This run uses the ASAP7 PDK with modified .lib files. The gates' delay, capacitance and power values were changed, so the results differ from those of the original ASAP7. The other PDK files (.lef, .gds, wire RC) are unchanged.

$ cat src/rtl/isp8_flags_if.sv
// Flag-unit bus for isp8_flags: ALU result/carry, flag set/clear strobes,
// interrupt save/restore pulses, branch condition and the registered flag outputs.
interface isp8_flags_if;
  logic [7:0] dout_alu;
  logic       cout_alu;
  logic       upd_c;
  logic       upd_z;
  logic       setc;
  logic       clrc;
  logic       setz;
  logic       clrz;
  logic       seti;
  logic       clri;
  logic       int_entry;
  logic       reti;
  logic [1:0] cond;
  logic       carry_flag;
  logic       zero_flag;
  logic       ie_flag;
  logic       cond_true;
  logic       save_ovf;
  logic       save_unf;
  logic [3:0] save_depth;

  // Core side: drives ALU results and control strobes, observes the flags.
  modport master (
    output dout_alu, cout_alu, upd_c, upd_z, setc, clrc, setz, clrz, seti, clri,
           int_entry, reti, cond,
    input  carry_flag, zero_flag, ie_flag, cond_true, save_ovf, save_unf, save_depth
  );

  // Flag unit side.
  modport slave (
    input  dout_alu, cout_alu, upd_c, upd_z, setc, clrc, setz, clrz, seti, clri,
           int_entry, reti, cond,
    output carry_flag, zero_flag, ie_flag, cond_true, save_ovf, save_unf, save_depth
  );
endinterface

$ cat src/rtl/isp8_flags.sv
// isp8_flags: carry / zero / interrupt-enable flag register for the ISP8 core,
// with an interrupt save stack and branch-condition evaluation.
// Optional feature macro ISP8_FLAG_NEST_EN: when defined the save stack holds
// NEST_DEPTH entries; otherwise a single save register is used.
module isp8_flags #(
  parameter int unsigned NEST_DEPTH = 4
) (
  input logic         clk,
  input logic         rst,
  isp8_flags_if.slave bus
);

`ifdef ISP8_FLAG_NEST_EN
  localparam int unsigned Depth = NEST_DEPTH;
`else
  // Single save register; NEST_DEPTH has no effect in this build.
  localparam int unsigned Depth = (NEST_DEPTH > 0) ? 1 : 1;
`endif

  logic       c_q, c_d;
  logic       z_q, z_d;
  logic       ie_q, ie_d;
  logic       ovf_q, ovf_d;
  logic       unf_q, unf_d;
  logic [3:0] depth_q, depth_d;
  logic [2:0] stack_q [Depth];
  logic [2:0] stack_d [Depth];

  logic       zero_cand;
  logic       full;
  logic       empty;
  logic [2:0] top;

  assign zero_cand = (bus.dout_alu == 8'h00);
  assign full      = (depth_q == 4'(Depth));
  assign empty     = (depth_q == 4'd0);

  // Most recently pushed entry; entries are stored as {ie, z, c}.
  always_comb begin
    top = 3'b000;
    for (int i = 0; i < Depth; i++) begin
      if (4'(i + 1) == depth_q) top = stack_q[i];
    end
  end

  // Next-state: interrupt entry > return > set/clear > ALU update > hold.
  always_comb begin
    c_d     = c_q;
    z_d     = z_q;
    ie_d    = ie_q;
    ovf_d   = ovf_q;
    unf_d   = unf_q;
    depth_d = depth_q;
    stack_d = stack_q;

    if (bus.int_entry) begin
      // A simultaneous reti is dropped; ie is cleared even on overflow.
      if (full) begin
        ovf_d = 1'b1;
      end else begin
        for (int i = 0; i < Depth; i++) begin
          if (4'(i) == depth_q) stack_d[i] = {ie_q, z_q, c_q};
        end
        depth_d = depth_q + 4'd1;
      end
      ie_d = 1'b0;
    end else if (bus.reti) begin
      if (empty) begin
        unf_d = 1'b1;
      end else begin
        {ie_d, z_d, c_d} = top;
        depth_d = depth_q - 4'd1;
      end
    end else begin
      // Each flag resolves independently: set beats clear, both beat ALU update.
      if (bus.setc)       c_d = 1'b1;
      else if (bus.clrc)  c_d = 1'b0;
      else if (bus.upd_c) c_d = bus.cout_alu;

      if (bus.setz)       z_d = 1'b1;
      else if (bus.clrz)  z_d = 1'b0;
      else if (bus.upd_z) z_d = zero_cand;

      if (bus.seti)       ie_d = 1'b1;
      else if (bus.clri)  ie_d = 1'b0;
    end
  end

  // State register with asynchronous clear of flags, sticky errors and stack.
  always_ff @(posedge clk or posedge rst) begin
    if (rst) begin
      c_q     <= 1'b0;
      z_q     <= 1'b0;
      ie_q    <= 1'b0;
      ovf_q   <= 1'b0;
      unf_q   <= 1'b0;
      depth_q <= 4'd0;
      stack_q <= '{default: 3'b000};
    end else begin
      c_q     <= c_d;
      z_q     <= z_d;
      ie_q    <= ie_d;
      ovf_q   <= ovf_d;
      unf_q   <= unf_d;
      depth_q <= depth_d;
      stack_q <= stack_d;
    end
  end

  // Branch condition from the registered flags only.
  always_comb begin
    unique case (bus.cond)
      2'b00:   bus.cond_true = z_q;
      2'b01:   bus.cond_true = ~z_q;
      2'b10:   bus.cond_true = c_q;
      default: bus.cond_true = ~c_q;
    endcase
  end

  assign bus.carry_flag = c_q;
  assign bus.zero_flag  = z_q;
  assign bus.ie_flag    = ie_q;
  assign bus.save_ovf   = ovf_q;
  assign bus.save_unf   = unf_q;
  assign bus.save_depth = depth_q;

endmodule

$ cat src/flat_wrapper.sv
// flat-port wrapper written by rule: the top's interface ports become plain ports
module isp8_flags_flat 
#(
  parameter int unsigned NEST_DEPTH = 4
)
  (clk, rst, bus_dout_alu, bus_cout_alu, bus_upd_c, bus_upd_z, bus_setc, bus_clrc, bus_setz, bus_clrz, bus_seti, bus_clri, bus_int_entry, bus_reti, bus_cond, bus_carry_flag, bus_zero_flag, bus_ie_flag, bus_cond_true, bus_save_ovf, bus_save_unf, bus_save_depth);
  isp8_flags_if bus_i ();
  input logic clk;
  input logic rst;
  input wire logic [$bits(bus_i.dout_alu)-1:0] bus_dout_alu;
  input wire logic [$bits(bus_i.cout_alu)-1:0] bus_cout_alu;
  input wire logic [$bits(bus_i.upd_c)-1:0] bus_upd_c;
  input wire logic [$bits(bus_i.upd_z)-1:0] bus_upd_z;
  input wire logic [$bits(bus_i.setc)-1:0] bus_setc;
  input wire logic [$bits(bus_i.clrc)-1:0] bus_clrc;
  input wire logic [$bits(bus_i.setz)-1:0] bus_setz;
  input wire logic [$bits(bus_i.clrz)-1:0] bus_clrz;
  input wire logic [$bits(bus_i.seti)-1:0] bus_seti;
  input wire logic [$bits(bus_i.clri)-1:0] bus_clri;
  input wire logic [$bits(bus_i.int_entry)-1:0] bus_int_entry;
  input wire logic [$bits(bus_i.reti)-1:0] bus_reti;
  input wire logic [$bits(bus_i.cond)-1:0] bus_cond;
  output wire logic [$bits(bus_i.carry_flag)-1:0] bus_carry_flag;
  output wire logic [$bits(bus_i.zero_flag)-1:0] bus_zero_flag;
  output wire logic [$bits(bus_i.ie_flag)-1:0] bus_ie_flag;
  output wire logic [$bits(bus_i.cond_true)-1:0] bus_cond_true;
  output wire logic [$bits(bus_i.save_ovf)-1:0] bus_save_ovf;
  output wire logic [$bits(bus_i.save_unf)-1:0] bus_save_unf;
  output wire logic [$bits(bus_i.save_depth)-1:0] bus_save_depth;
  assign bus_i.dout_alu = bus_dout_alu;
  assign bus_i.cout_alu = bus_cout_alu;
  assign bus_i.upd_c = bus_upd_c;
  assign bus_i.upd_z = bus_upd_z;
  assign bus_i.setc = bus_setc;
  assign bus_i.clrc = bus_clrc;
  assign bus_i.setz = bus_setz;
  assign bus_i.clrz = bus_clrz;
  assign bus_i.seti = bus_seti;
  assign bus_i.clri = bus_clri;
  assign bus_i.int_entry = bus_int_entry;
  assign bus_i.reti = bus_reti;
  assign bus_i.cond = bus_cond;
  assign bus_carry_flag = bus_i.carry_flag;
  assign bus_zero_flag = bus_i.zero_flag;
  assign bus_ie_flag = bus_i.ie_flag;
  assign bus_cond_true = bus_i.cond_true;
  assign bus_save_ovf = bus_i.save_ovf;
  assign bus_save_unf = bus_i.save_unf;
  assign bus_save_depth = bus_i.save_depth;
  isp8_flags #(.NEST_DEPTH(NEST_DEPTH)) u_core (.clk(clk), .rst(rst), .bus(bus_i));
endmodule
$ cat config.mk
export PLATFORM = asap7
export DESIGN_NAME = isp8_flags_flat
export DESIGN_NICKNAME = d
export VERILOG_FILES = /design/src/rtl/isp8_flags_if.sv /design/src/rtl/isp8_flags.sv /design/src/flat_wrapper.sv
export SDC_FILE = /design/constraint.sdc
export NUM_CORES = 1
export LEC_CHECK = 0
export BC_NLDM_LIB_FILES = /design/modified/asap7sc7p5t_AO_RVT_FF_nldm_211120.lib /design/modified/asap7sc7p5t_INVBUF_RVT_FF_nldm_220122.lib /design/modified/asap7sc7p5t_OA_RVT_FF_nldm_211120.lib /design/modified/asap7sc7p5t_SIMPLE_RVT_FF_nldm_211120.lib /design/modified/asap7sc7p5t_SEQ_RVT_FF_nldm_220123.lib
export BUFFER_PORTS_ARGS = -buffer_cell BUFx2_ASAP7_75t_R
export CAP_MARGIN = 5
export CORE_MARGIN = 1
export CORE_UTILIZATION = 31
export CORNER = BC
export CTS_CLUSTER_SIZE = 10
export DETAILED_ROUTE_END_ITERATION = 10
export PLACE_DENSITY = 0.52
export SLEW_MARGIN = 20
export SYNTH_ARGS = -nofsm -noshare
export SYNTH_HDL_FRONTEND = slang
export SYNTH_SLANG_ARGS = --single-unit
$ cat constraint.sdc
# times in ps, capacitances in fF
create_clock -name clk -period 260 [get_ports clk]
set_clock_uncertainty 5 [all_clocks]
set_input_delay 39 -clock clk [delete_from_list [all_inputs] [get_ports clk]]
set_output_delay 39 -clock clk [all_outputs]
set_load 1 [all_outputs]
$ cat asap7_excerpts/config.mk
# Some lines of asap7/config.mk
# A value set with ?= is a default, which the design's own settings replace.
export DONT_USE_CELLS          = *x1p*_ASAP7* *xp*_ASAP7*
export DONT_USE_CELLS          += SDF* ICG*
export IO_PLACER_H             ?= M4
export IO_PLACER_V             ?= M5
export MIN_ROUTING_LAYER       ?= M2
export MIN_CLK_ROUTING_LAYER   ?= M4
export MAX_ROUTING_LAYER       ?= M7
$ cat asap7_excerpts/tech.lef
# Some lines of asap7/lef/asap7_tech_1x_201209.lef
LAYER M1
  TYPE ROUTING ;
  DIRECTION VERTICAL ;
  PITCH 0.036 ;
  WIDTH 0.018 ;
END M1
LAYER M2
  TYPE ROUTING ;
  DIRECTION HORIZONTAL ;
  WIDTH 0.018 ;
  PITCH 0.045 0.036 ;
END M2
LAYER M3
  TYPE ROUTING ;
  DIRECTION VERTICAL ;
  PITCH 0.036 ;
  WIDTH 0.018 ;
END M3
LAYER M4
  TYPE ROUTING ;
  DIRECTION HORIZONTAL ;
  PITCH 0.048 ;
  WIDTH 0.024 ;
END M4
LAYER M5
  TYPE ROUTING ;
  DIRECTION VERTICAL ;
  PITCH 0.048 ;
  WIDTH 0.024 ;
END M5
LAYER M6
  TYPE ROUTING ;
  DIRECTION HORIZONTAL ;
  PITCH 0.064 ;
  WIDTH 0.032 ;
END M6
LAYER M7
  TYPE ROUTING ;
  DIRECTION VERTICAL ;
  PITCH 0.064 ;
  WIDTH 0.032 ;
  TYPE ROUTING ;
  DIRECTION VERTICAL ;
END M7
# Some lines of asap7/lef/asap7sc7p5t_28_R_1x_220121a.lef
SITE asap7sc7p5t
  CLASS CORE ;
  SIZE 0.054 BY 0.270 ;
END asap7sc7p5t
$ cat asap7_excerpts/setRC.tcl
# Some lines of asap7/setRC.tcl
# Resistance in kohm and capacitance in fF, per um of wire. Final timing uses extracted values instead.
set_layer_rc -layer M2 -resistance 4.62311E-02 -capacitance 1.84542E-01
set_layer_rc -layer M3 -resistance 3.63251E-02 -capacitance 1.53955E-01
set_layer_rc -layer M4 -resistance 2.03083E-02 -capacitance 1.89434E-01
set_layer_rc -layer M5 -resistance 1.93005E-02 -capacitance 1.71593E-01
set_layer_rc -layer M6 -resistance 1.18619E-02 -capacitance 1.76146E-01
set_layer_rc -layer M7 -resistance 1.25311E-02 -capacitance 1.47030E-01
set_wire_rc -signal -resistance 3.23151E-02 -capacitance 1.73323E-01
set_wire_rc -clock -resistance 5.13971E-02 -capacitance 1.44549E-01
$ cat asap7_excerpts/modified/cells.lib
/* Modified .lib (not the original ASAP7 values) */
/* An excerpt, not the whole library; the values are the modified ones that the flow read. Cells:
   for some kinds of gate, the type with the most total area after synthesis of the first run. It
   also covers part of the worst setup path after layout of the first run. Delay tables are given
   for some arcs of that path, cut to the rows and columns near its slews and loads. The other
   tables are samples, cut to their first index points. Units and nominal conditions, the same in
   each file, are given once. Other cells, attributes and tables are omitted. */
/* /design/modified/asap7sc7p5t_AO_RVT_FF_nldm_211120.lib (modified) */
library (asap7sc7p5t_AO_RVT_FF_nldm_211120) {
  delay_model : table_lookup;
  capacitive_load_unit (1,ff);
  leakage_power_unit : "1pW";
  time_unit : "1ps";
  voltage_unit : "1V";
  nom_voltage : 0.77;
  lu_table_template (delay_template_7x7_x1) {
    variable_1 : input_net_transition;
    variable_2 : total_output_net_capacitance;
  }
  power_lut_template (power_template_7x7_x1) {
    variable_1 : input_transition_time;
    variable_2 : total_output_net_capacitance;
  }
  cell (AO21x1_ASAP7_75t_R) {
    area : 0.08748;
    leakage_power () {
      value : 100.058;
    }
    pin (Y) {
      direction : output;
      function : "(A1 * A2) + (B)";
      timing () {
        related_pin : "A1";
        timing_sense : positive_unate;
        timing_type : combinational;
        cell_rise (delay_template_7x7_x1) {
          index_1 ("5, 10");
          index_2 ("0.72, 1.44, 2.88");
          values ( \
            "18.8274, 22.3007, 28.5218", \
            "20.168, 23.6469, 29.8598" \
          );
        }
      }
      internal_power () {
        related_pin : "B";
        when : "(!A1 * !A2)";
        rise_power (power_template_7x7_x1) {
          index_1 ("5, 10");
          index_2 ("0.72, 1.44, 2.88");
          values ( \
            "0.198055, 0.207373, 0.215453", \
            "0.188545, 0.196212, 0.204576" \
          );
        }
      }
    }
    pin (A1) {
      direction : input;
      capacitance : 0.694409;
      rise_capacitance : 0.694409;
      fall_capacitance : 0.684989;
    }
    pin (A2) {
      direction : input;
      capacitance : 0.710274;
      rise_capacitance : 0.710274;
      fall_capacitance : 0.710081;
    }
    pin (B) {
      direction : input;
      capacitance : 0.710599;
      rise_capacitance : 0.702036;
      fall_capacitance : 0.710599;
    }
  }
}
/* /design/modified/asap7sc7p5t_INVBUF_RVT_FF_nldm_220122.lib (modified) */
library (asap7sc7p5t_INVBUF_RVT_FF_nldm_211120) {
  lu_table_template (delay_template_7x7_x1) {
    variable_1 : input_net_transition;
    variable_2 : total_output_net_capacitance;
  }
  cell (BUFx2_ASAP7_75t_R) {
    area : 0.0729;
    pin (Y) {
      direction : output;
      function : "A";
      timing () {
        related_pin : "A";
        timing_sense : positive_unate;
        timing_type : combinational;
        cell_rise (delay_template_7x7_x1) {
          index_1 ("10, 20");
          index_2 ("1.44, 2.88, 5.76");
          values ( \
            "12.7938, 14.8469, 18.4991", \
            "15.2259, 17.2662, 20.9091" \
          );
        }
      }
    }
    pin (A) {
      direction : input;
      capacitance : 0.709762;
      rise_capacitance : 0.709762;
      fall_capacitance : 0.709348;
    }
  }
  cell (BUFx6f_ASAP7_75t_R) {
    area : 0.1458;
    leakage_power () {
      value : 203.525;
    }
    pin (Y) {
      direction : output;
      function : "A";
    }
    pin (A) {
      direction : input;
      capacitance : 1.63979;
      rise_capacitance : 1.63979;
      fall_capacitance : 1.63543;
    }
  }
  cell (INVx1_ASAP7_75t_R) {
    area : 0.04374;
    leakage_power () {
      value : 22.5052;
    }
    pin (Y) {
      direction : output;
      function : "!A";
      timing () {
        related_pin : "A";
        timing_sense : negative_unate;
        timing_type : combinational;
        cell_rise (delay_template_7x7_x1) {
          index_1 ("10, 20, 40");
          index_2 ("1.44, 2.88, 5.76");
          values ( \
            "13.0709, 18.7564, 30.0798", \
            "17.2164, 23.9507, 35.2801", \
            "22.9254, 31.9466, 45.6068" \
          );
        }
      }
    }
    pin (A) {
      direction : input;
      capacitance : 0.60167;
      rise_capacitance : 0.601637;
      fall_capacitance : 0.60167;
    }
  }
}
/* /design/modified/asap7sc7p5t_OA_RVT_FF_nldm_211120.lib (modified) */
library (asap7sc7p5t_OA_RVT_FF_nldm_211120) {
  lu_table_template (delay_template_7x7_x1) {
    variable_1 : input_net_transition;
    variable_2 : total_output_net_capacitance;
  }
  power_lut_template (power_template_7x7_x1) {
    variable_1 : input_transition_time;
    variable_2 : total_output_net_capacitance;
  }
  cell (OA21x2_ASAP7_75t_R) {
    area : 0.10206;
    leakage_power () {
      value : 116.025;
    }
    pin (Y) {
      direction : output;
      function : "(A1 * B) + (A2 * B)";
      timing () {
        related_pin : "A1";
        timing_sense : positive_unate;
        timing_type : combinational;
        cell_rise (delay_template_7x7_x1) {
          index_1 ("10, 20, 40");
          index_2 ("1.44, 2.88, 5.76");
          values ( \
            "24.329, 27.9298, 34.0915", \
            "28.3151, 31.8788, 38.028", \
            "34.1572, 37.8103, 44.0327" \
          );
        }
      }
      internal_power () {
        related_pin : "B";
        when : "(!A1 * A2)";
        rise_power (power_template_7x7_x1) {
          index_1 ("5, 10");
          index_2 ("1.44, 2.88");
          values ( \
            "0.267531, 0.279912", \
            "0.260261, 0.27182" \
          );
        }
      }
    }
    pin (A1) {
      direction : input;
      capacitance : 0.51942;
      rise_capacitance : 0.512501;
      fall_capacitance : 0.51942;
    }
    pin (A2) {
      direction : input;
      capacitance : 0.544732;
      rise_capacitance : 0.544732;
      fall_capacitance : 0.544674;
    }
    pin (B) {
      direction : input;
      capacitance : 0.53451;
      rise_capacitance : 0.53451;
      fall_capacitance : 0.528572;
    }
  }
}
/* /design/modified/asap7sc7p5t_SIMPLE_RVT_FF_nldm_211120.lib (modified) */
library (asap7sc7p5t_SIMPLE_RVT_FF_nldm_250407) {
  lu_table_template (delay_template_7x7) {
    variable_1 : input_net_transition;
    variable_2 : total_output_net_capacitance;
  }
  cell (AND4x1_ASAP7_75t_R) {
    area : 0.10206;
    cell_leakage_power : 53.5471;
    leakage_power () {
      value : 53.5471;
    }
    pin (Y) {
      direction : output;
      function : "(A * B * C * D)";
      timing () {
        related_pin : "A";
        timing_sense : positive_unate;
        timing_type : combinational;
        cell_rise (delay_template_7x7) {
          index_1 ("5, 10");
          index_2 ("0.72, 1.44");
          values ( \
            "17.1309, 19.7276", \
            "18.1727, 20.7683" \
          );
        }
      }
    }
    pin (A) {
      direction : input;
      capacitance : 0.821987;
      rise_capacitance : 0.820485;
      fall_capacitance : 0.821987;
    }
    pin (B) {
      direction : input;
      capacitance : 0.767324;
      rise_capacitance : 0.767324;
      fall_capacitance : 0.754145;
    }
    pin (C) {
      direction : input;
      capacitance : 0.765139;
      rise_capacitance : 0.765139;
      fall_capacitance : 0.75079;
    }
    pin (D) {
      direction : input;
      capacitance : 0.78757;
      rise_capacitance : 0.78757;
      fall_capacitance : 0.77231;
    }
  }
  cell (NAND2x1_ASAP7_75t_R) {
    area : 0.08748;
    cell_leakage_power : 94.1994;
    leakage_power () {
      value : 94.1994;
    }
    pin (Y) {
      direction : output;
      function : "(!A) + (!B)";
      timing () {
        related_pin : "A";
        timing_sense : negative_unate;
        timing_type : combinational;
        cell_rise (delay_template_7x7) {
          index_1 ("5, 10, 20");
          index_2 ("0.72, 1.44");
          values ( \
            "7.83249, 9.85477", \
            "9.48792, 11.5223", \
            "12.4172, 14.8378" \
          );
        }
      }
    }
    pin (A) {
      direction : input;
      capacitance : 1.2732;
      rise_capacitance : 1.2732;
      fall_capacitance : 1.23347;
    }
    pin (B) {
      direction : input;
      capacitance : 1.27505;
      rise_capacitance : 1.27315;
      fall_capacitance : 1.27505;
    }
  }
  cell (NOR2x1_ASAP7_75t_R) {
    area : 0.08748;
    cell_leakage_power : 52.7538;
    leakage_power () {
      value : 52.7538;
    }
    pin (Y) {
      direction : output;
      function : "(!A * !B)";
      timing () {
        related_pin : "A";
        timing_sense : negative_unate;
        timing_type : combinational;
        cell_rise (delay_template_7x7) {
          index_1 ("5, 10, 20");
          index_2 ("0.72, 1.44, 2.88");
          values ( \
            "7.68816, 9.82867, 14.0152", \
            "9.06912, 11.278, 15.4855", \
            "10.8482, 13.4818, 18.157" \
          );
        }
      }
    }
    pin (A) {
      direction : input;
      capacitance : 1.18749;
      rise_capacitance : 1.1475;
      fall_capacitance : 1.18749;
    }
    pin (B) {
      direction : input;
      capacitance : 1.20357;
      rise_capacitance : 1.20357;
      fall_capacitance : 1.20143;
    }
  }
  cell (OR4x1_ASAP7_75t_R) {
    area : 0.10206;
    cell_leakage_power : 49.8518;
    leakage_power () {
      value : 49.8518;
    }
    pin (Y) {
      direction : output;
      function : "(A) + (B) + (C) + (D)";
      timing () {
        related_pin : "A";
        timing_sense : positive_unate;
        timing_type : combinational;
        cell_rise (delay_template_7x7) {
          index_1 ("5, 10");
          index_2 ("0.72, 1.44");
          values ( \
            "10.1698, 12.2696", \
            "11.6229, 13.7252" \
          );
        }
      }
    }
    pin (A) {
      direction : input;
      capacitance : 0.65693;
      rise_capacitance : 0.65693;
      fall_capacitance : 0.65538;
    }
    pin (B) {
      direction : input;
      capacitance : 0.613645;
      rise_capacitance : 0.602144;
      fall_capacitance : 0.613645;
    }
    pin (C) {
      direction : input;
      capacitance : 0.612334;
      rise_capacitance : 0.599666;
      fall_capacitance : 0.612334;
    }
    pin (D) {
      direction : input;
      capacitance : 0.630443;
      rise_capacitance : 0.61667;
      fall_capacitance : 0.630443;
    }
  }
  cell (TIEHIx1_ASAP7_75t_R) {
    area : 0.04374;
    cell_leakage_power : 0.700525;
    leakage_power () {
      value : 0.700525;
    }
    pin (H) {
      direction : output;
      function : "1";
    }
  }
  cell (XNOR2x2_ASAP7_75t_R) {
    area : 0.16038;
    cell_leakage_power : 134.298;
    leakage_power () {
      value : 134.298;
    }
    pin (Y) {
      direction : output;
      function : "(A * B) + (!A * !B)";
    }
    pin (A) {
      direction : input;
      capacitance : 1.2554;
      rise_capacitance : 1.24796;
      fall_capacitance : 1.2554;
    }
    pin (B) {
      direction : input;
      capacitance : 1.17663;
      rise_capacitance : 1.17663;
      fall_capacitance : 1.06513;
    }
  }
  cell (XOR2x2_ASAP7_75t_R) {
    area : 0.16038;
    pin (Y) {
      direction : output;
      function : "(A * !B) + (!A * B)";
      timing () {
        related_pin : "B";
        timing_sense : non_unate;
        timing_type : combinational;
        cell_rise (delay_template_7x7) {
          index_1 ("10, 20, 40");
          index_2 ("1.44, 2.88, 5.76");
          values ( \
            "39.1038, 43.1474, 50.0298", \
            "43.6625, 47.7026, 54.5885", \
            "50.4829, 54.5049, 61.3819" \
          );
        }
      }
    }
    pin (A) {
      direction : input;
      capacitance : 1.15516;
      rise_capacitance : 1.06571;
      fall_capacitance : 1.15516;
    }
    pin (B) {
      direction : input;
      capacitance : 1.25482;
      rise_capacitance : 1.25482;
      fall_capacitance : 1.24723;
    }
  }
}
/* /design/modified/asap7sc7p5t_SEQ_RVT_FF_nldm_220123.lib (modified) */
library (asap7sc7p5t_SEQ_RVT_FF_nldm_220123) {
  lu_table_template (delay_template_7x7) {
    variable_1 : input_net_transition;
    variable_2 : total_output_net_capacitance;
  }
  power_lut_template (passive_power_template_7x1) {
    variable_1 : input_transition_time;
  }
  cell (DFFASRHQNx1_ASAP7_75t_R) {
    area : 0.37908;
    leakage_power () {
      value : 131.563;
    }
    pin (QN) {
      direction : output;
      function : "IQN";
      timing () {
        related_pin : "CLK";
        timing_sense : non_unate;
        timing_type : rising_edge;
        cell_fall (delay_template_7x7) {
          index_1 ("10, 20");
          index_2 ("0.72, 1.44, 2.88, 5.76");
          values ( \
            "51.3737, 56.6702, 65.1976, 78.1986", \
            "55.1567, 60.4448, 68.9838, 81.9855" \
          );
        }
      }
    }
    pin (CLK) {
      direction : input;
      capacitance : 0.49812;
      rise_capacitance : 0.49812;
      fall_capacitance : 0.497928;
      internal_power () {
        when : "(!D * !RESETN * !SETN * !QN)";
        rise_power (passive_power_template_7x1) {
          index_1 ("5, 10, 20");
          values ( \
            "0.44823, 0.441744, 0.435462" \
          );
        }
      }
    }
    pin (D) {
      direction : input;
      capacitance : 0.617195;
      rise_capacitance : 0.617195;
      fall_capacitance : 0.614306;
    }
    pin (RESETN) {
      direction : input;
      capacitance : 0.79488;
      rise_capacitance : 0.79488;
      fall_capacitance : 0.7923;
    }
    pin (SETN) {
      direction : input;
      capacitance : 1.15282;
      rise_capacitance : 1.15049;
      fall_capacitance : 1.15282;
    }
    ff (IQN,IQNN) {
      clear : "!SETN";
      clocked_on : "CLK";
      next_state : "!D";
      preset : "!RESETN";
    }
  }
}
The following results are with the modified .lib, not the original.
== Word-level counts from Yosys, hierarchy flattened ==
Index checks and enable logic that the tools add are counted.
Cells by class
  $add $sub $neg: 2
  equal/unequal tests: 8
  muxes and demuxes: 21
  bitwise logic cells: 4
  reduce and logical (&&, ||, !) cells: 14
Operator list (number)
  two-way mux 4 bit: 4
  two-way mux 1 bit: 15
  AND reduction 3 bit: 5
  nonzero test 4 bit: 3
  logical NOT 8 bit: 1
  != test 2 bit (second input constant): 3
  adder 4 x 1 -> 4 bit (second input constant): 1
  == test 1 x 4 -> 1 bit (first input constant): 1
  == test 4 x 1 -> 1 bit (second input constant): 1
  logical NOT 4 bit: 1
  inverter 1 bit: 4
  AND reduction 2 bit: 2
  subtractor 4 x 1 -> 4 bit (second input constant): 1
  two-way mux 3 bit: 1
  != test 3 bit (second input constant): 1
  one-hot mux 1 bit (3 select lines): 1
  == test 2 x 1 -> 1 bit (second input constant): 1
  == test 2 bit (second input constant): 1
  logical NOT 2 bit: 1
  nonzero test 2 bit: 1
Word-level totals
  register bits after elaboration: 12
  bits of input ports: 23
  output and inout port bits: 10
  word-level logic and storage cells: 56

== Logic depth before layout (Yosys ltp) ==
Gate-level depths: netlist of the first run.
  depth in word-level cells: 5
  depth in mapped cells: 6
  gate-level depth less buffers: 4

== Worst setup path before layout of the first run ==
OpenSTA, ideal clock, no wires.
  path type: register to register
  from: register u_core.depth_q[0] (netlist: u_core.bus.save_depth[0])
  to: register u_core.depth_q[0] (netlist: u_core.bus.save_depth[0])
  setup time: 20.3 ps
  arrival time: 191.5 ps
  required time: 234.7 ps
  setup slack: 43.2 ps
  stages on the path, launching flop included: 5
  buffers on the path: 0
  clock period less this slack: 216.8 ps
  cells stage by stage: DFFASRHQNx1 > INVx3 > AND4x1 > OA21x2 > XNOR2x2
On the way
  longest elaborated chain between the ends: 4
  elaborated cells on any way between the ends: 11
  classes of those cells: add/sub (2); eq/ne (3); mux (4); reduce/logical (2)
Ends and longest elaborated chain
  start, declared: line isp8_flags.sv:25  | logic [3:0] depth_q, depth_d;
  start signal, assigned: line isp8_flags.sv:105  | depth_q <= depth_d;
  subtractor 4 x 1 -> 4 bit: line isp8_flags.sv:72  | depth_d = depth_q - 4'd1;
  two-way mux 4 bit: line isp8_flags.sv:68  | if (empty) begin
  two-way mux 4 bit: line isp8_flags.sv:67  | end else if (bus.reti) begin
  two-way mux 4 bit: line isp8_flags.sv:56  | if (bus.int_entry) begin
Parallel ways exist; a longest one is shown, timed or not. The select of a mux whose other input is x is not followed.
A chain may end at the register's enable or synchronous reset.

== Worst setup path after layout of the first run ==
  from: register u_core.z_q (netlist: u_core.bus.zero_flag)
  to: output port bus_cond_true
On the way
  longest elaborated chain between the ends: 2
Ends and longest elaborated chain
  start, declared: line isp8_flags.sv:21  | logic z_q, z_d;
  start signal, assigned: line isp8_flags.sv:101  | z_q <= z_d;
  inverter 1 bit: line isp8_flags.sv:114  | 2'b01: bus.cond_true = ~z_q;
  one-hot mux 1 bit (3 select lines) (*): line isp8_flags.sv:112  | unique case (bus.cond)
  end, declared: line flat_wrapper.sv:26  | output wire logic [$bits(bus_i.cond_true)-1:0] bus_cond_true;
Mark *: on every way between the ends. The rest lies on a longest branch, timed or not.

== Cells and area after synthesis of the first run, for the excerpt's cell types ==
Instances and area
  DFFASRHQNx1: number 12, area of all instances 4.549 µm²
  OA21x2: number 8, area of all instances 0.816 µm²
  AO21x1: number 9, area of all instances 0.787 µm²
  NAND2x1: number 8, area of all instances 0.700 µm²
  OR4x1: number 6, area of all instances 0.612 µm²
  INVx1: number 11, area of all instances 0.481 µm²
  BUFx6f: number 2, area of all instances 0.292 µm²
  BUFx2: number 3, area of all instances 0.219 µm²
  AND4x1: number 2, area of all instances 0.204 µm²
  XNOR2x2: number 1, area of all instances 0.160 µm²
  XOR2x2: number 1, area of all instances 0.160 µm²
  NOR2x1: number 1, area of all instances 0.087 µm²
  TIEHIx1: number 1, area of all instances 0.044 µm²
  other types (16): number 26, area of all instances 2.931 µm²
  all cells: number 91, area of all instances 12.043 µm²

== Worst setup path after layout of the first run, arc by arc ==
With extracted wires. A load is pins plus wire; the timer also models wire resistance, so a delay can differ from the table's value at that load.
Start of the path
  path type: register to output
  launch clock arrival: 27.9 ps
Arc by arc
  DFFASRHQNx1: timing arc CLK -> QN, transitions rise -> fall, wire delay to the input 0.0 ps, input slew 15.8 ps, load capacitance 1.51 fF, arc delay 59.2 ps, arrival at the output 87.1 ps
  INVx1: timing arc A -> Y, transitions fall -> rise, wire delay to the input 0.1 ps, input slew 26.3 ps, load capacitance 2.17 fF, arc delay 22.7 ps, arrival at the output 109.9 ps
  OA21x2: timing arc A1 -> Y, transitions rise -> rise, wire delay to the input 0.2 ps, input slew 29.1 ps, load capacitance 1.33 fF, arc delay 30.7 ps, arrival at the output 140.8 ps
  XOR2x2: timing arc B -> Y, transitions rise -> rise, wire delay to the input 0.1 ps, input slew 12.2 ps, load capacitance 0.80 fF, arc delay 38.3 ps, arrival at the output 179.2 ps
  BUFx2: timing arc A -> Y, transitions rise -> rise, wire delay to the input 0.1 ps, input slew 10.8 ps, load capacitance 1.13 fF, arc delay 12.5 ps, arrival at the output 191.8 ps
End of the path
  arrival time: 191.9 ps
  required time: 216.0 ps
  setup slack: 24.1 ps

The following results are with the modified .lib, not the original.
==> impl_metrics.ini, run 1 <==
[yosys]
netlist_area_um2 = 12.0
synth_top_area_cell = DFFASRHQNx1
yosysWarnings = 1
synthTopCellsByCount = DFFASRHQNx1 (12), INVx1 (11), AO21x1 (9), NAND2x1 (8), OA21x2 (8)
synth_cells = 91
synth_top_area_share_pct = 37.8
synth_seq_cells = 12
synth-main-ff-cell = DFFASRHQNx1
syn_avg_cell_area_um2 = 0.132
synthArstFlopShare_pct = 100
yosysMostFrequentCell = DFFASRHQNx1
ys_types = 29
synth-seq-area-share_pct = 37.8
synth_area_leaders = DFFASRHQNx1 (38%), OA21x2 (6.8%), AO21x1 (6.5%), NAND2x1 (5.8%), OR4x1 (5.1%)

[critical_path]
worstPathRequired_ps = 216
crit_type = register to primary output
endpoint_kind = primary output
r2r_start = u_core.bus.save_depth[2]
startpoint = u_core.bus.zero_flag
worst_setup_path_start_kind = register
critPathArrivalTime_ps = 192
r2r_slack_ps = 43
ff2ff_path_depth = 5
worst-path-max-fanout = 3
r2r_end = u_core.bus.save_depth[2]
crit_end = bus_cond_true

[route]
vias = 1001
firstDrtPassIters = 3
routedWlPerCell_um = 1.42
via_per_inst = 5.56
first_iter_violations = 30
routed_wl_um = 256
postRouteAntennaNets = 0
drc = 0

[placement]
placedCellCount = 176
gp_congestion = 0.484
portBuffers = 32
postPlaceCellArea_um2 = 16.0
post-dp-hpwl_um = 209

[cts]
post_cts_resized = 0
ctsHtreeMaxLevel = 1
clock_latency_ps = 28
postCtsSetupRepairBufs = 0
clk_path_buf_depth = 2
cts_buffers = 3
path_clk_slew_ps = 16
ctsHoldBuffers = 0
clock-root-buffer = BUFx2
cts_tree = done
clkSinkCount = 12

[floorplan]
coreArea_um2 = 36.6
die_y_um = 8.23
die_width_um = 8.23
ios = 33
initial_core_util_pct = 32.9
fp-row-count = 22
die-area_um2 = 67.8

[final_layout]
final_layout_size_suffix_gt1_share_pct = 41.9
fin_area_um2 = 16.3
synthToLayoutAreaGrowth_pct = 35.2
antenna_cells = 0
instances_no_fill = 180
final_nets = 160

[run]
drv_cap = 0

[grt]
grt_overflow_total = 0
grt_pass1_vias = 1032
grt_pass1_wl_um = 430
grt_util_all_layers_pct = 5.14
grt_max_degree = 13

[sta]
fin_crit_sh_pct = 90.7
final.setup.tns_ps = 0
slew_violations = 0
rsz0062_at_grt = false
setup_viol = 0
worst_pin_slew_ps = 115
timing.final.crit_period_ps = 236
fmax_mhz = 4240
hold_viol = 0
relSlewSlack_pct = 64.1

[pwr]
leakage_nw = 6.76
max-vdd-ir-drop_mv = 7.17
combPwrFrac_pct = 55.3
switching_share_pct = 34.1
seqPwrFrac_pct = 34.3
pwr-share-clk_pct = 10.3
p_sw_w = 0.000166
p_per_area_nw_per_um2 = 30000
p_int_w = 0.000322

[min_path]
hold_class = input pin to asynchronous set/reset pin

[run_status]
status = finished, final reports clean
==> final cells by class <==
class                      count  area [um2]
tap                           44        1.28
tie                           12       0.525
sequential                    12        4.55
fill                         201        20.3
inverter                      15       0.875
clock buffer                   4       0.335
multi-input combinational     58        6.07
timing repair buffer          35        2.65
==> state kept, by name, summed over array words and instances, names as in the netlist <==
signal                 cells
u_core.bus.save_unf        1
u_core.bus.save_depth      4
u_core.bus.zero_flag       1
u_core.bus.carry_flag      1
u_core.bus.ie_flag         1
u_core.stack_q             3
u_core.bus.save_ovf        1
==> metrics by stage <==
stage	total power [W]	setup WS, ps	utilization, %	hold WS, ps
finish	0.000489	24.1	44.5	21.4
global route	0.000506	14.8	44.5	21.7
CTS	0.000492	22.5	44.5	21.1
detailed placement	0.000442	45.1	43.6	48.3
global placement	0.000440	46.8	43.6	47.7
floorplan	0.000395	43.2	-	35.7
==> how the worst min path moves through the flow <==
stage | end | slack, ps | depth (start not counted)
after detailed placement | u_core.bus.ie_flag | 48 | 1
after floorplan | u_core.bus.carry_flag | 36 | 1
after global routing | u_core.bus.ie_flag | 22 | 2
after CTS | u_core.bus.save_ovf | 21 | 2
final | u_core.bus.save_ovf | 21 | 2
after global placement | u_core.bus.ie_flag | 48 | 1
==> layout by cell type (no fill, tap or decap), types with 2 or more instances in the layout <==
master	count
OR5x1	3
AOI21x1	4
AND3x1	2
OR4x1	6
NAND2x1	8
OA21x2	8
OAI21x1	2
AND4x1	2
OR3x1	3
AO21x1	9
BUFx3	2
TIEHIx1	12
BUFx2	35
OA211x2	2
INVx1	11
DFFASRHQNx1	12
==> cells by family (layout without fill, tap and decap cells) <==
group	count (synthesis)	after routing	share of synthesized area, %
XOR/XNOR	2	2	2.66
flip-flops	12	12	37.8
AND/OR/NAND/NOR	27	27	21.5
other	1	12	0.363
AO/OA/AOI/OAI	29	29	26.2
buffers and inverters	20	54	11.5
==> power by group through the flow <==
stage | Sequential (W) | Combinational, W | Clock [W]
global route | 0.000170 | 0.000282 | 0.0000541
global placement | 0.000170 | 0.000270 | 0
finish | 0.000168 | 0.000270 | 0.0000506
CTS | 0.000168 | 0.000272 | 0.0000516
detailed placement | 0.000170 | 0.000271 | 0
floorplan | 0.000171 | 0.000224 | 0
==> worst max-delay path, cell delays in order, from the launching register on <==
cell,delay (ps)
DFFASRHQNx1,59
INVx1,23
OA21x2,31
XOR2x2,38
BUFx2,13
==> layer usage <==
metal / routed length, um / vias to the layer above / track usage (%)
M7: 0 / - / 0
M6: 0 / 0 / 0
M5: 22 / 0 / 3.54
M4: 25 / 20 / 2.70
M3: 111 / 53 / 9.19
M2: 97 / 530 / 10.2
M1: - / 398 / -
Power figures use the tool's default switching activity.
==> run 2, diff against run 1 <==
Settings changed: BUFFER_PORTS_ARGS -buffer_cell BUFx2_ASAP7_75t_R to default, CORE_UTILIZATION 31 to 61, DONT_BUFFER_PORTS from default to 1, PLACE_DENSITY 0.52 to 0.76.
The following results are with the modified .lib, not the original.
==> impl_metrics.ini, run 2 (same netlist as run 1, synthesis figures left out) <==
[cts]
path_clk_slew_ps = 15
clkSinkCount = 12
post_cts_resized = 0
clock_latency_ps = 27
ctsHtreeMaxLevel = 1
cts_tree = done
clk_path_buf_depth = 2
clock-root-buffer = BUFx2
cts_buffers = 3

[critical_path]
endpoint_kind = primary output
worst-path-max-fanout = 3
worstPathRequired_ps = 216
worst_setup_path_start_kind = register
crit_type = register to primary output
critPathArrivalTime_ps = 182

[route]
routed_wl_um = 228
m4WireLength_um = 33
wirelength_m2_um = 76
routedWlPerCell_um = 1.66
postRouteAntennaNets = 0
firstDrtPassIters = 3
first_iter_violations = 10
dr_wl_m3_um = 102
vias = 880
drc = 0
via_per_inst = 6.42

[final_layout]
fillers = 106
final_nets = 129
final_layout_size_suffix_gt1_share_pct = 24.8
antenna_cells = 0
synthToLayoutAreaGrowth_pct = 13.1
largest_reg_flops = 4
layout_common_cells = DFFASRHQNx1 (12), TIEHIx1 (12), INVx1 (11), AO21x1 (9)

[placement]
post-dp-hpwl_um = 179
portBuffers = 0
gp_congestion = 0.544

[floorplan]
fp-row-count = 16
initial_core_util_pct = 63.7
coreArea_um2 = 18.9
die-area_um2 = 41.5
ios = 33
die_width_um = 6.44
die_y_um = 6.44

[grt]
grt_pass1_wl_um = 367
grt_overflow_total = 0
grt_util_all_layers_pct = 6.83
grt_max_degree = 13
grt_pass1_vias = 920

[run]
drv_cap = 0

[sta]
setup_viol = 0
hold_viol = 0
fin_crit_sh_pct = 86.9
fmax_mhz = 4420
relSlewSlack_pct = 67.3
final.setup.tns_ps = 0
worst_pin_slew_ps = 105
timing.final.crit_period_ps = 226
rsz0062_at_grt = false
slew_violations = 0

[run_status]
status = finished, final reports clean

[pwr]
p_per_area_nw_per_um2 = 33300
max-vdd-ir-drop_mv = 9.82
leakage_nw = 5.55
fin_total_pwr_w = 0.000453

[min_path]
hold_class = input pin to asynchronous set/reset pin
[run 2: cell types whose count changed in the layout (fill, tap and decap cells not counted)]
cell,previous run,this run
BUFx2,35,4
BUFx6f,1,0
BUFx3,2,3
[run 2: per-layer routing]
metal / global-route usage (%) / part of all wire (%) / vias up
M3: 13.1 / 45 / 62
M6: 0 / 0 / 0
M5: 3.73 / 7.0 / 0
M7: 0 / 0 / -
M2: 13.0 / 33 / 467
M1: - / - / 336
M4: 4.04 / 14 / 15
[run 2: report_power, final]
group	internal [W]	switching (W)	total, W
Clock	0.0000252	0.0000236	0.0000489
Sequential	0.000145	0.0000187	0.000163
Combinational	0.000130	0.000111	0.000241
[run 2: final timing paths]
kind | from | end | slack (ps) | depth (start not counted)
worst max-delay path | u_core.bus.zero_flag | bus_cond_true | 34 | 3
worst min-delay path | rst | u_core.bus.save_ovf | 8 | 1
worst max register to register | u_core.bus.save_depth[3] | u_core.bus.save_depth[2] | 46 | 4
worst min register to register | u_core.bus.ie_flag | u_core.bus.ie_flag | 50 | 1
max in group asynchronous | rst | u_core.bus.zero_flag | 222 | 1
min in group clk | bus_int_entry | u_core.bus.ie_flag | 8 | 2
[run 2: per-stage QoR]
step / std cells / area, um2 / hold WS, ps / util [%] / setup WS (ps)
floorplan: 102 / 12.5 / 35.7 / - / 43.2
global placement: 132 / 13.2 / 28.5 / 69.9 / 52.2
detailed placement: 132 / 13.2 / 29.0 / 69.9 / 50.2
CTS: 137 / 13.6 / 8.24 / 72.1 / 33.2
global route: 137 / 13.6 / 9.11 / 72.1 / 27.9
finish: 137 / 13.6 / 7.93 / 72.1 / 33.9
[run 2: repair_timing]
action	CTS	global route
setup buffers	0	0
setup endpoints to repair	0	0
hold buffers	1	0
endpoints found under the hold margin	1	0
[run 2: cell type report]
cell class	count	area [um2]	area share, %
well taps	32	0.933	6.85
flip-flops and latches	12	4.55	33.4
clock buffers	4	0.335	2.46
multi-input cells	58	6.07	44.5
repair buffers	4	0.335	2.46
tie cells	12	0.525	3.85
inverters	15	0.875	6.42
[run 2: critical path, stage by stage (launching register included)]
cell         delay (ps)
DFFASRHQNx1          59
INVx1                25
OA21x2               31
XOR2x2               39
==> run 3, diff against run 2 <==
Settings changed: CORE_UTILIZATION 61 to 64, CTS_BUF_LIST from default to BUFx4_ASAP7_75t_R, PLACE_DENSITY 0.76 to 0.79.
The following results are with the modified .lib, not the original.
==> impl_metrics.ini, run 3 (same netlist as run 1, synthesis figures left out) <==
[sta]
hold_viol = 0
fmax_mhz = 4390
slew_violations = 0
worst_pin_slew_ps = 107
fin_crit_sh_pct = 87.7
rsz0062_at_grt = false
relSlewSlack_pct = 66.7
final.setup.tns_ps = 0
setup_viol = 0
timing.final.crit_period_ps = 228

[floorplan]
die-area_um2 = 40.2
die_y_um = 6.34
fp-row-count = 15
initial_core_util_pct = 69.7
coreArea_um2 = 17.3
die_width_um = 6.34
ios = 33

[critical_path]
r2r_start = u_core.bus.save_depth[2]
r2r_slack_ps = 45
ff2ff_path_depth = 5
critPathMaxStageDelay_ps = 58
crit_slowest_cell = DFFASRHQNx1
path_cells = INVx1, OA21x2, XOR2x2
critPathArrivalTime_ps = 184
worst-path-max-fanout = 3
r2r_end = u_core.bus.carry_flag
worstPathRequired_ps = 216
crit_type = register to primary output
crit_buf_inv = 1
critPathTopFamily = flip-flops
startpoint = u_core.bus.zero_flag
cp_num_cells = 3
crit_end = bus_cond_true
endpoint_kind = primary output
worst_setup_path_start_kind = register

[grt]
grt_util_all_layers_pct = 6.85
grt_overflow_total = 0
grt_pass1_wl_um = 361
grt_max_degree = 13
grt_pass1_vias = 824

[cts]
post_cts_resized = 0
path_clk_slew_ps = 10
clk_path_buf_depth = 2
clock-root-buffer = BUFx4
clkSinkCount = 12
postCtsSetupRepairBufs = 0
cts_buffers = 3
cts_tree = done
clock_latency_ps = 32
ctsHtreeMaxLevel = 1

[placement]
gp_congestion = 0.540
portBuffers = 0
post-dp-hpwl_um = 175

[route]
routedWlPerCell_um = 1.60
dr_wl_m3_um = 86
postRouteAntennaNets = 0
firstDrtPassIters = 2
routed_wl_um = 215
m4WireLength_um = 32
wirelength_m2_um = 82
first_iter_violations = 7
via_per_inst = 6.52
vias = 874
drc = 0

[pwr]
fin_total_pwr_w = 0.000452
p_per_area_nw_per_um2 = 33400
leakage_nw = 5.55
max-vdd-ir-drop_mv = 10.0

[final_layout]
largest_reg_flops = 4
antenna_cells = 0
final_nets = 129
layout_common_cells = DFFASRHQNx1 (12), TIEHIx1 (12), INVx1 (11), AO21x1 (9)
final_layout_size_suffix_gt1_share_pct = 24.0
register_area_um2 = 4.55
multi_input_area_um2 = 6.07
fillers = 95
synthToLayoutAreaGrowth_pct = 12.3

[run]
drv_cap = 0

[run_status]
status = finished, final reports clean

[min_path]
hold_class = input pin to register
[run 3: worst min-delay path by stage]
stage | from | endpoint | cells after the start
final | bus_int_entry | u_core.bus.ie_flag | 2
after global routing | bus_int_entry | u_core.bus.ie_flag | 2
after CTS | bus_int_entry | u_core.bus.ie_flag | 2
after detailed placement | bus_int_entry | u_core.bus.ie_flag | 1
after global placement | bus_int_entry | u_core.bus.ie_flag | 1
after floorplan | rst | u_core.bus.carry_flag | 1
[run 3: cell type report]
| class | count | share of cell area [%] |
|---|---|---|
| Inverter | 15 | 6.47 |
| Timing Repair Buffer | 4 | 2.48 |
| Clock buffer | 3 | 2.26 |
| Tie cell | 12 | 3.88 |
| Sequential cell | 12 | 33.6 |
| Tap cell | 30 | 6.47 |
| Multi-Input combinational cell | 58 | 44.8 |
[run 3: power by group]
group	switching [W]	internal (W)	leakage [nW]
logic	0.000108	0.000130	4.40
registers	0.0000219	0.000145	0.971
clock network	0.0000213	0.0000260	0.178
total	0.000152	0.000301	5.55
[run 3: repair_timing]
item / 4_1_cts / 5_1_grt
hold buffers: 1 / 0
hold endpoints to repair: 1 / 0
endpoints found under the setup margin: 0 / 0
[run 3: routing by layer]
layer | global-route usage (%) | vias up | share of wire [%]
M3 | 11.3 | 82 | 40
M7 | 0 | - | 0
M2 | 15.9 | 438 | 38
M1 | - | 335 | -
M6 | 0 | 0 | 0
M4 | 4.12 | 19 | 15
M5 | 2.85 | 0 | 6.5
[run 3: through the flow]
stage	hold slack, ps	util [%]	setup slack (ps)	cells	instance area, um2
3_5_place_dp	28.3	76.1	47.2	130	13.2
4_1_cts	4.69	78.3	31.3	134	13.5
6_report	4.27	78.3	32.0	134	13.5
2_1_floorplan	35.7	-	43.2	102	12.5
5_1_grt	4.79	78.3	27.6	134	13.5
3_3_place_gp	28.3	76.1	50.5	130	13.2
